File: config.mk
export PLATFORM = asap7
export DESIGN_NAME = exec_muldiv_seq
export DESIGN_NICKNAME = d
export VERILOG_FILES = /design/src/rtl/exec_muldiv_seq.sv
export SDC_FILE = /design/constraint.sdc
export NUM_CORES = 1
export LEC_CHECK = 0
export ABC_AREA = 0
export ABC_CLOCK_PERIOD_IN_PS = 1970
export BUFFER_PORTS_ARGS = -buffer_cell BUFx2_ASAP7_75t_R
export CAP_MARGIN = 10
export CORE_MARGIN = 2
export CORE_UTILIZATION = 45
export CORNER = TC
export CTS_CLUSTER_SIZE = 25
export DETAILED_ROUTE_END_ITERATION = 12
export PLACE_DENSITY = 0.69
export SYNTH_ARGS = -nofsm -noshare
export SYNTH_HDL_FRONTEND = slang
export SYNTH_SLANG_ARGS = --single-unit
File: constraint.sdc
# times in ps, capacitances in fF
create_clock -name clk -period 1970 [get_ports clk]
set_input_delay 98.5 -clock clk [delete_from_list [all_inputs] [get_ports clk]]
set_output_delay 98.5 -clock clk [all_outputs]
set_load 5 [all_outputs]
File: src/rtl/exec_muldiv_seq.sv
// Radix-2 iterative RV32M multiply/divide sequencer beside the execute ALU.
// One shared 64-bit shift register and one 33-bit adder, one bit per cycle.
module exec_muldiv_seq #(
  parameter int XLEN  = 32,
  parameter int CNT_W = 6
) (
  input  logic            clk,
  input  logic            rst,
  input  logic            start,
  input  logic [2:0]      op,
  input  logic [XLEN-1:0] rs1dat,
  input  logic [XLEN-1:0] rs2dat,
  input  logic [5:0]      rd,
  input  logic            flush,
  output logic            busy,
  output logic            stall,
  output logic            done,
  output logic [XLEN-1:0] result,
  output logic [5:0]      rd_out
);

  typedef enum logic [1:0] {
    S_IDLE,
    S_CALC,
    S_FIN
  } state_e;

  localparam logic [2:0] OP_MUL    = 3'd0;
  localparam logic [2:0] OP_MULH   = 3'd1;
  localparam logic [2:0] OP_MULHSU = 3'd2;
  localparam logic [2:0] OP_DIV    = 3'd4;
  localparam logic [2:0] OP_REM    = 3'd6;

  state_e              state_q, state_d;
  logic [2:0]          op_q, op_d;
  logic [5:0]          rd_q, rd_d;
  logic                sa_q, sa_d;
  logic                sb_q, sb_d;
  logic [XLEN-1:0]     addend_q, addend_d;
  logic [2*XLEN-1:0]   sr_q, sr_d;
  logic [CNT_W-1:0]    cnt_q, cnt_d;
  logic                busy_q, busy_d;
  logic                done_q, done_d;
  logic [XLEN-1:0]     result_q, result_d;

  logic                in_div;
  logic                sgn_a;
  logic                sgn_b;
  logic [XLEN-1:0]     mag_a;
  logic [XLEN-1:0]     mag_b;
  logic                div_zero;
  logic                div_ovf;
  logic [XLEN-1:0]     special_res;

  logic                is_mul_q;
  logic [XLEN:0]       add_a;
  logic [XLEN:0]       add_b;
  logic [XLEN:0]       sum;
  logic                q_bit;
  logic [2*XLEN-1:0]   sr_step;
  logic [2*XLEN-1:0]   prod_fix;
  logic [XLEN-1:0]     quo_fix;
  logic [XLEN-1:0]     rem_fix;
  logic [XLEN-1:0]     fin_res;

  // Operand decode at accept time
  always_comb begin
    in_div = op[2];
    sgn_a  = rs1dat[XLEN-1] &
             ((op == OP_MULH) | (op == OP_MULHSU) |
              (op == OP_DIV)  | (op == OP_REM));
    sgn_b  = rs2dat[XLEN-1] &
             ((op == OP_MULH) | (op == OP_DIV) |
              (op == OP_REM));
    mag_a  = sgn_a ? (~rs1dat + 1'b1) : rs1dat;
    mag_b  = sgn_b ? (~rs2dat + 1'b1) : rs2dat;
    div_zero = (rs2dat == '0);
    div_ovf  = ((op == OP_DIV) | (op == OP_REM)) &
               (rs1dat == {1'b1, {(XLEN-1){1'b0}}}) &
               (rs2dat == '1);
    if (op[1]) begin
      special_res = div_zero ? rs1dat : '0;
    end else begin
      special_res = div_zero ? '1 :
                    {1'b1, {(XLEN-1){1'b0}}};
    end
  end

  // Shared adder: add for multiply, trial-subtract for divide
  always_comb begin
    is_mul_q = ~op_q[2];
    add_b    = {1'b0, addend_q};
    if (is_mul_q) begin
      add_a = {1'b0, sr_q[2*XLEN-1:XLEN]};
      sum   = add_a + add_b;
    end else begin
      add_a = {1'b0, sr_q[2*XLEN-2:XLEN-1]};
      sum   = add_a - add_b;
    end
  end

  // One iteration of the shift register
  always_comb begin
    q_bit = sr_q[2*XLEN-1] | ~sum[XLEN];
    if (is_mul_q) begin
      if (sr_q[0]) begin
        sr_step = {sum, sr_q[XLEN-1:1]};
      end else begin
        sr_step = {1'b0, sr_q[2*XLEN-1:1]};
      end
    end else begin
      sr_step = {q_bit ? sum[XLEN-1:0] :
                         sr_q[2*XLEN-2:XLEN-1],
                 sr_q[XLEN-2:0], q_bit};
    end
  end

  // Sign fix-up and result selection for the final iteration
  always_comb begin
    prod_fix = (sa_q ^ sb_q) ? (~sr_step + 1'b1) : sr_step;
    quo_fix  = (sa_q ^ sb_q) ?
               (~sr_step[XLEN-1:0] + 1'b1) : sr_step[XLEN-1:0];
    rem_fix  = sa_q ?
               (~sr_step[2*XLEN-1:XLEN] + 1'b1) :
               sr_step[2*XLEN-1:XLEN];
    fin_res  = '0;
    unique case (op_q)
      3'd0:                fin_res = prod_fix[XLEN-1:0];
      3'd1, 3'd2, 3'd3:    fin_res = prod_fix[2*XLEN-1:XLEN];
      3'd4, 3'd5:          fin_res = quo_fix;
      default:             fin_res = rem_fix;
    endcase
  end

  always_comb begin
    state_d  = state_q;
    op_d     = op_q;
    rd_d     = rd_q;
    sa_d     = sa_q;
    sb_d     = sb_q;
    addend_d = addend_q;
    sr_d     = sr_q;
    cnt_d    = cnt_q;
    result_d = result_q;
    unique case (state_q)
      S_IDLE: begin
        if (start && !flush) begin
          op_d  = op;
          rd_d  = rd;
          sa_d  = sgn_a;
          sb_d  = sgn_b;
          cnt_d = '0;
          if (in_div) begin
            sr_d     = {{XLEN{1'b0}}, mag_a};
            addend_d = mag_b;
          end else begin
            sr_d     = {{XLEN{1'b0}}, mag_b};
            addend_d = mag_a;
          end
          if (in_div && (div_zero || div_ovf)) begin
            state_d  = S_FIN;
            result_d = special_res;
          end else begin
            state_d  = S_CALC;
          end
        end
      end
      S_CALC: begin
        if (flush) begin
          state_d = S_IDLE;
        end else begin
          sr_d  = sr_step;
          cnt_d = cnt_q + 1'b1;
          if (cnt_q == CNT_W'(XLEN-1)) begin
            state_d  = S_FIN;
            result_d = fin_res;
          end
        end
      end
      default: begin
        state_d = S_IDLE;
      end
    endcase
    busy_d = (state_d != S_IDLE);
    done_d = (state_d == S_FIN);
  end

  always_ff @(posedge clk) begin
    if (rst) begin
      state_q  <= S_IDLE;
      op_q     <= '0;
      rd_q     <= '0;
      sa_q     <= 1'b0;
      sb_q     <= 1'b0;
      addend_q <= '0;
      sr_q     <= '0;
      cnt_q    <= '0;
      busy_q   <= 1'b0;
      done_q   <= 1'b0;
      result_q <= '0;
    end else begin
      state_q  <= state_d;
      op_q     <= op_d;
      rd_q     <= rd_d;
      sa_q     <= sa_d;
      sb_q     <= sb_d;
      addend_q <= addend_d;
      sr_q     <= sr_d;
      cnt_q    <= cnt_d;
      busy_q   <= busy_d;
      done_q   <= done_d;
      result_q <= result_d;
    end
  end

  assign stall  = (start && (state_q == S_IDLE)) ||
                  (state_q == S_CALC);
  assign busy   = busy_q;
  assign done   = done_q;
  assign result = result_q;
  assign rd_out = rd_q;

endmodule

==> results of run 1 <==
-- cells in the mapped netlist (all sizes together) --
cell | n | area [um^2]
DFFHQN | 148 | 43.2
OA22 | 27 | 3.94
BUF | 220 | 16.5
NAND2 | 150 | 13.1
AOI21 | 32 | 3.73
OA31 | 5 | 1.09
NOR2 | 112 | 9.80
AO21 | 215 | 18.8
OR3 | 82 | 7.17
AND5 | 24 | 2.97
XOR2 | 98 | 15.7
AND3 | 108 | 9.56
AOI221 | 6 | 1.22
XNOR2 | 177 | 28.4
AO211 | 8 | 1.87
AO31 | 9 | 2.10
OR2 | 74 | 6.47
OA21 | 139 | 14.2
AO221 | 31 | 4.52
FA | 2 | 0.408
AOI211 | 41 | 7.17
AO32 | 6 | 0.700
NAND3 | 11 | 1.76
OAI21 | 43 | 5.02
OA211 | 129 | 15.0
AO22 | 37 | 4.97
MAJ | 32 | 4.20
OAI22 | 36 | 5.25
OR5 | 12 | 1.40
AOI22 | 8 | 1.17
INV | 127 | 5.57
NOR3 | 14 | 2.25
AND4 | 58 | 5.93
OR4 | 35 | 3.57
AO222 | 8 | 1.40
AND2 | 214 | 18.7
OA222 | 31 | 5.42
OA221 | 4 | 0.933
-- final timing paths --
kind                           from                      end  slack [ps]  cells after the start
max           sr_q[33]$_SDFFE_PP0P_  result[22]$_SDFFE_PP0P_        1125                     18
min                           op[0]     op_q[0]$_SDFFE_PP0P_          59                      2
max reg2reg   sr_q[33]$_SDFFE_PP0P_  result[22]$_SDFFE_PP0P_        1125                     18
min reg2reg  result[0]$_SDFFE_PP0P_   result[0]$_SDFFE_PP0P_          60                      1
-- critical path, cell delays in order (launching register included) --
cell      delay, ps
DFFHQNx1         78
INVx1            37
FAx1             36
MAJx2            37
MAJx2            33
OA211x2          39
OA211x2          46
NOR3x1           25
OAI21x1          42
AO211x2          62
AND2x2           41
AOI211x1         61
AND4x1           60
AND4x1           61
AO21x1           28
XOR2x2           28
AO222x2          43
AO221x1          30
OA211x2          36
-- through the flow --
stage	util	instance area (um^2)	total power, mW
floorplan	-	295	0.261
global placement	0.456	296	0.285
global route	0.468	303	0.417
detailed placement	0.456	296	0.286
CTS	0.468	303	0.405
finish	0.468	303	0.408
-- logic make-up (layout without fill, tap and decap cells) --
kind of cell / after synthesis / in the layout / synth area share
flip-flops: 148 / 148 / 0.146
buffers and inverters: 347 / 291 / 0.0749
adder cells (fa/ha/maj): 34 / 34 / 0.0156
AO/OA/AOI/OAI: 815 / 815 / 0.334
AND/OR/NAND/NOR: 894 / 894 / 0.280
XOR/XNOR: 275 / 275 / 0.149
-- layout make-up --
class                      instances  area (um^2)
clock buffer                      25         7.03
sequential                       148         43.2
timing repair buffer             132         9.99
multi-input combinational       2018          230
clock inverter                     7        0.671
fill                            3279          345
inverter                         127         5.61
tap                              236         6.88
-- flip-flops by register name, summed over array words and instances, names as in the netlist --
signal / cells
sr_q: 64
addend_q: 32
result: 32
cnt_q: 6
rd_out: 6
op_q: 3
state_q: 2
busy: 1
sa_q: 1
sb_q: 1
-- report_power, final --
group,leakage [nW],internal [mW],switching [mW]
logic,243,0.0875,0.0965
clock network,11.8,0.0773,0.0434
registers,32.9,0.0947,0.00858
-- metal layers --
layer / wire [um] / vias to the layer above
M7: 0 / -
M6: 4 / 0
M5: 163 / 2
M4: 1240 / 134
M3: 4360 / 2096
M2: 3120 / 13800
M1: - / 8928
==> run summary, run 1 <==
The initial cell density of the core is 0.456. In the layout the commonest cells are AND2x2 (214), AO21x1 (214), XNOR2x2 (177), NAND2x1 (150), DFFHQNx1 (147). The critical path is of the reg2reg type. The post-route antenna net violation count was 0; the number of max-capacitance violations reported was 0. The die is 29.6 um wide. Setup repair after global routing left no endpoint under its margin. After clock tree synthesis, the clock-pin slew on the worst setup and hold paths is 14 ps.

Die extent in y: 29.6 um. Entering global routing, the biggest net connects 78 pins. The max-slew violation count came out at 0. The tools report the number of global-route vias before repair as 21300.

The die covers 877 um^2. TritonCTS built the clock tree. The run gives 58.7 ps as the minimum hold slack. After detailed routing, the number of vias per cell comes to 9.29.

118 I/O pins were placed. The layer flagged by global routing as most heavily used is M2. The worst-case IR drop observed on VDD is 0.000951 V. The logs give 0.0438 for the M4 routing resource usage after global routing and 0 ps for the setup TNS after final layout.

Based on the critical path, the design can be clocked at up to 1.18 GHz. The tools report the placed cell count as 2661. The tightest min-delay check is of the in2reg type. The part of the cycle the worst path needs works out to 0.429. The tools report the sequential share of the synthesized area as 0.146. The run finished with clean final reports. The worst setup path is captured at a register.

Before CTS, the worst setup slack after placement is 1144 ps. After detailed routing, the number of remaining DRC violations is 0. The run gives 82 ps as the source-to-sink clock delay at the later pin of the worst-skew pair.

The vias after detailed routing is 25000, and the number of input and output port buffers inserted is 117. The global-route track usage on M3 came out at 0.241. At the pin with the least slew margin, the transition time is 258 ps. Dividing total power by cell area gives a power density of 1350 mW/mm^2.

The global-route wire length before repair was 12.8 mm. The root buffer cell chosen for the clock tree is BUFx8. The number of standard cells after synthesis was 2513; the number of instances resized during post-cts repair was 0.

In this run, post-CTS hold repair placed 0 buffers. The run gives 295 um^2 as the netlist area before placement. Dividing the detail-routed wire length by the instance count gives 3.30 um. STA puts the critical path data arrival time at 915 ps. Along the worst path, the maximum fanout reaches 16.

For the final-report hold violation count, the log shows 0. The overall routed net length is 8.89 mm. For the number of core rows, the log shows 94. The clock passes through at most 2 buffers.

The global-route total usage across every layer came out at 0.117. Length of the first detailed-routing pass in iterations: 5. Between clock sinks in the finished design, the worst skew comes to 7.65 ps. The antenna diode instance count is 0.

The analysis attributes to cell leakage a power of 288 nW. The routability congestion estimate from global placement was 0.634. Clock tree synthesis found a total of 148 sinks.

Non-filler instance count after layout: 2693. The number of nets in the synthesized netlist is 2592. For the number of endpoints failing setup at the final stage, the log shows 0. STA puts the critical path data required time at 2039 ps. The number of setup buffers added after CTS is 0.

The shortest clock period the worst path allows after layout was 845 ps. In this run, CTS created clock tree buffers numbering 17. The final global-route overflow total was 0; the total number of yosys warnings was 1.

M2 track utilization from global routing: 0.264. In this run, distinct cell masters in the synthesized netlist total 48. Layout cell share with drive strength beyond 1: 0.462.

The average size of a mapped cell was 0.118 um^2. For this run, the post-layout net count is 2523. Across all setup checks in the final design, the least slack found is 1125 ps. The HPWL after detailed placement is 6.85 mm. Compared with the post-synthesis result, the final layout area differs by 2.74%. STA classifies the critical path startpoint as a register.

The region available for standard cell placement spans 648 um^2. The run gives 740 as the DRC violation total after the first TritonRoute iteration. The worst relative slew slack is 0.193, and the number of storage elements in the synthesis netlist is 148.

The depth of the CTS H-tree came out at 4.
Power figures use the tool's default switching activity.
==> inputs of run 2 (changes only) <==
--- a/config.mk
+++ b/config.mk
@@ -6,7 +6,7 @@
 export NUM_CORES = 1
 export LEC_CHECK = 0
 export ABC_AREA = 0
-export ABC_CLOCK_PERIOD_IN_PS = 1970
+export ABC_CLOCK_PERIOD_IN_PS = 750
 export BUFFER_PORTS_ARGS = -buffer_cell BUFx2_ASAP7_75t_R
 export CAP_MARGIN = 10
 export CORE_MARGIN = 2
@@ -14,7 +14,7 @@
 export CORNER = TC
 export CTS_CLUSTER_SIZE = 25
 export DETAILED_ROUTE_END_ITERATION = 12
-export PLACE_DENSITY = 0.69
+export PLACE_DENSITY = 0.71
 export SYNTH_ARGS = -nofsm -noshare
 export SYNTH_HDL_FRONTEND = slang
 export SYNTH_SLANG_ARGS = --single-unit
==> constraint.sdc (replaced) <==
# times in ps, capacitances in fF
create_clock -name clk -period 750 [get_ports clk]
set_input_delay 37.5 -clock clk [delete_from_list [all_inputs] [get_ports clk]]
set_output_delay 37.5 -clock clk [all_outputs]
set_load 5 [all_outputs]
==> run summary, run 2 (synthesis results as in run 1) <==
The worst setup path is launched from a register. At the pin with the least slew margin, the transition time is 252 ps. Number of core rows: 94.

The die extent in y works out to 29.6 um. Data on the critical path is required at its endpoint by 823 ps. sr_q holds more flip-flops than any other register.

The worst relative slew slack was 0.214. The run gives 25700 as the vias after detailed routing. Timing would allow up to 1.35 GHz. In the routed design, unresolved DRC markers number 0.

The half-perimeter wire length after detailed placement was 7.13 mm; the die outline width was 29.6 um. The slowest stage of the critical path belongs to the cell AND5x1. The repair_antennas step left the layout with diodes totalling 0. During placement, the flow inserted port buffers numbering 117. Compared with the post-synthesis result, the final layout area differs by 5.64%. Summing all non-filler instances in the final layout gives an area of 312 um^2. The post-place instance area was 303 um^2; the global-route total usage across every layer was 0.121. In this run the worst path has a maximum fanout of 11. Summed over all cells, the static leakage comes to 304 nW.

The signal on the critical path passes through INVx1 -> FAx1 -> MAJx2 -> MAJx2 -> OA211x2 -> OA211x2 -> NOR3x1 -> OA21x2 -> BUFx3 -> OA21x2 -> OA211x2 -> BUFx3 -> AND5x1 -> AO21x1 -> AND5x1 -> AO21x1 -> XOR2x2 -> AO221x1 -> AO22x2. The initial cell density of the core was 0.456; the maximum clock path buffer count was 2. The logs give 0 for the number of endpoints failing setup at the final stage and 13.2 mm for the global-route wire length before repair. The run gives 17 as the number of buffers inserted during clock tree synthesis. TritonCTS built the clock tree. For this run the aggregate overflow at the end of global routing stands at 0. The class of the tightest hold or removal check is in2reg.

The shortest clock period the worst path allows after layout was 739 ps. The register with the most flip-flops in the layout has 64 of them. For the number of max-capacitance violations reported, the log shows 0. The average wire length per cell after detail routing is 3.29 um. The logs give 11 ps for the setup slack of the worst register-to-register path and 9.16 mm for the overall routed net length. The first routing iteration left 804 violations. Cell occurring most often along the worst timing path: OA211x2. The max-slew violation count was 0; the largest incremental delay on the critical path was 59 ps. The tools report the source-to-sink clock delay at the later pin of the worst-skew pair as 84 ps.

The clock tree skew after final layout is 7.72 ps, and the post-route antenna net violation count is 0. Setup repair after global routing left no endpoint under its margin. Counting the fill cells in the layout gives 3227. Entering global routing, the biggest net connects 87 pins.

The placeable core area is 648 um^2, and the overall power is 1.08 mW. The power density over the cells was 3480 mW/mm^2; the peak supply drop was 0.00232 V. For this run, the post-layout net count is 2610. Clock tree synthesis found a total of 148 sinks. The part of the cycle the worst path needs came out at 0.985. The logs give 0 for the final-report hold violation count and 118 for the top-level port count. In this design, the largest share of critical-path delay is due to compound AO/OA/AOI/OAI gates. The layout cell share with drive strength beyond 1 was 0.482; the setup TNS after final layout was 0 ps.

The routability congestion estimate from global placement is 0.637. The combined buffer and inverter count along the critical path is 3. Leaving out fill and tap cells, the most frequent cell in the layout is AND2x2. Dividing the detail-routed via count by the number of cells gives 9.23. Clock root buffer: BUFx8. The number of global-route vias before repair is 21900. The worst setup path category is reg2reg. In this run the number of H-tree levels came out at 4. The die covers 877 um^2. The worst setup path is captured at a register.

The clock transition at the register clock pins on the worst setup and hold paths after CTS was 14 ps. The flow ran to the end, and the final reports show no timing, DRC or antenna violations. The critical path data arrival time is 812 ps. The top cell types in the final layout, fill and taps aside, are AND2x2 (214), AO21x1 (212), XNOR2x2 (177), NAND2x1 (150), DFFHQNx1 (147).

The length of the first detailed-routing pass in iterations is 4.
run 2: cell types whose count changed in the layout (fill, tap and decap cells not counted), moves of 2 or more:
cell / before / now
AO21x2: 1 / 3
AND4x1: 57 / 55
AO21x1: 214 / 212
AND4x2: 1 / 3
CKINVDCx5p33: 0 / 2
BUFx2: 119 / 117
BUFx3: 15 / 96
CKINVDCx6p67: 0 / 2
BUFx6f: 2 / 5
run 2: stage by stage:
step                      utilization  std cells  hold WS (ps)  worst slack (ps)
final                           0.481       2779          8.41              11.2
after global routing            0.481       2779          4.58              3.06
after CTS                       0.480       2772          1.93              17.0
after floorplan                     -       2513          56.4              18.2
after global placement          0.467       2739          58.7              29.9
after detailed placement        0.467       2739          58.9              22.2
run 2: layout make-up:
cell class	instances	area [um^2]	share of cell area
Tap cell	236	6.88	0.0221
Clock inverter	12	2.14	0.00687
Multi-Input combinational cell	2018	230	0.738
Timing Repair Buffer	219	17.9	0.0573
Inverter	127	5.61	0.0180
Sequential cell	148	43.2	0.138
Clock buffer	19	6.18	0.0198
run 2: report_power, final:
part | switching, mW | internal (mW) | total (mW)
sequential | 0.0155 | 0.248 | 0.264
combinational | 0.267 | 0.240 | 0.507
clock | 0.126 | 0.188 | 0.314
run 2: worst register-to-register path: stages (launching register included):
cell	delay [ps]
DFFHQNx1	55
INVx1	32
FAx1	33
MAJx2	37
MAJx2	34
OA211x2	39
OA211x2	41
NOR3x1	23
OA21x2	29
BUFx3	27
OA21x2	46
OA211x2	44
BUFx3	31
AND5x1	60
AO21x1	36
AND5x1	45
AO21x1	22
XOR2x2	27
AO221x1	37
AO22x2	33
run 2: final timing paths:
check                           start                      end  cells after the start
max          addend_q[1]$_SDFFE_PP0P_  result[29]$_SDFFE_PP0P_                     19
min                             rd[2]   rd_out[2]$_SDFFE_PP0P_                      3
max reg2reg  addend_q[1]$_SDFFE_PP0P_  result[29]$_SDFFE_PP0P_                     19
min reg2reg    result[6]$_SDFFE_PP0P_   result[6]$_SDFFE_PP0P_                      1
run 2: timing repair:
action                                  4_1_cts  5_1_grt
resized for setup                             0        4
setup buffers                                 0        7
hold buffers                                  2        0
endpoints found under the setup margin        0        6
endpoints found under the hold margin         2        0
run 2: metal layers:
metal  track usage  routed length [um]
M4          0.0545                1430
M7               0                   0
M2           0.268                3080
M6               0                   0
M5          0.0229                 222
M3           0.244                4410
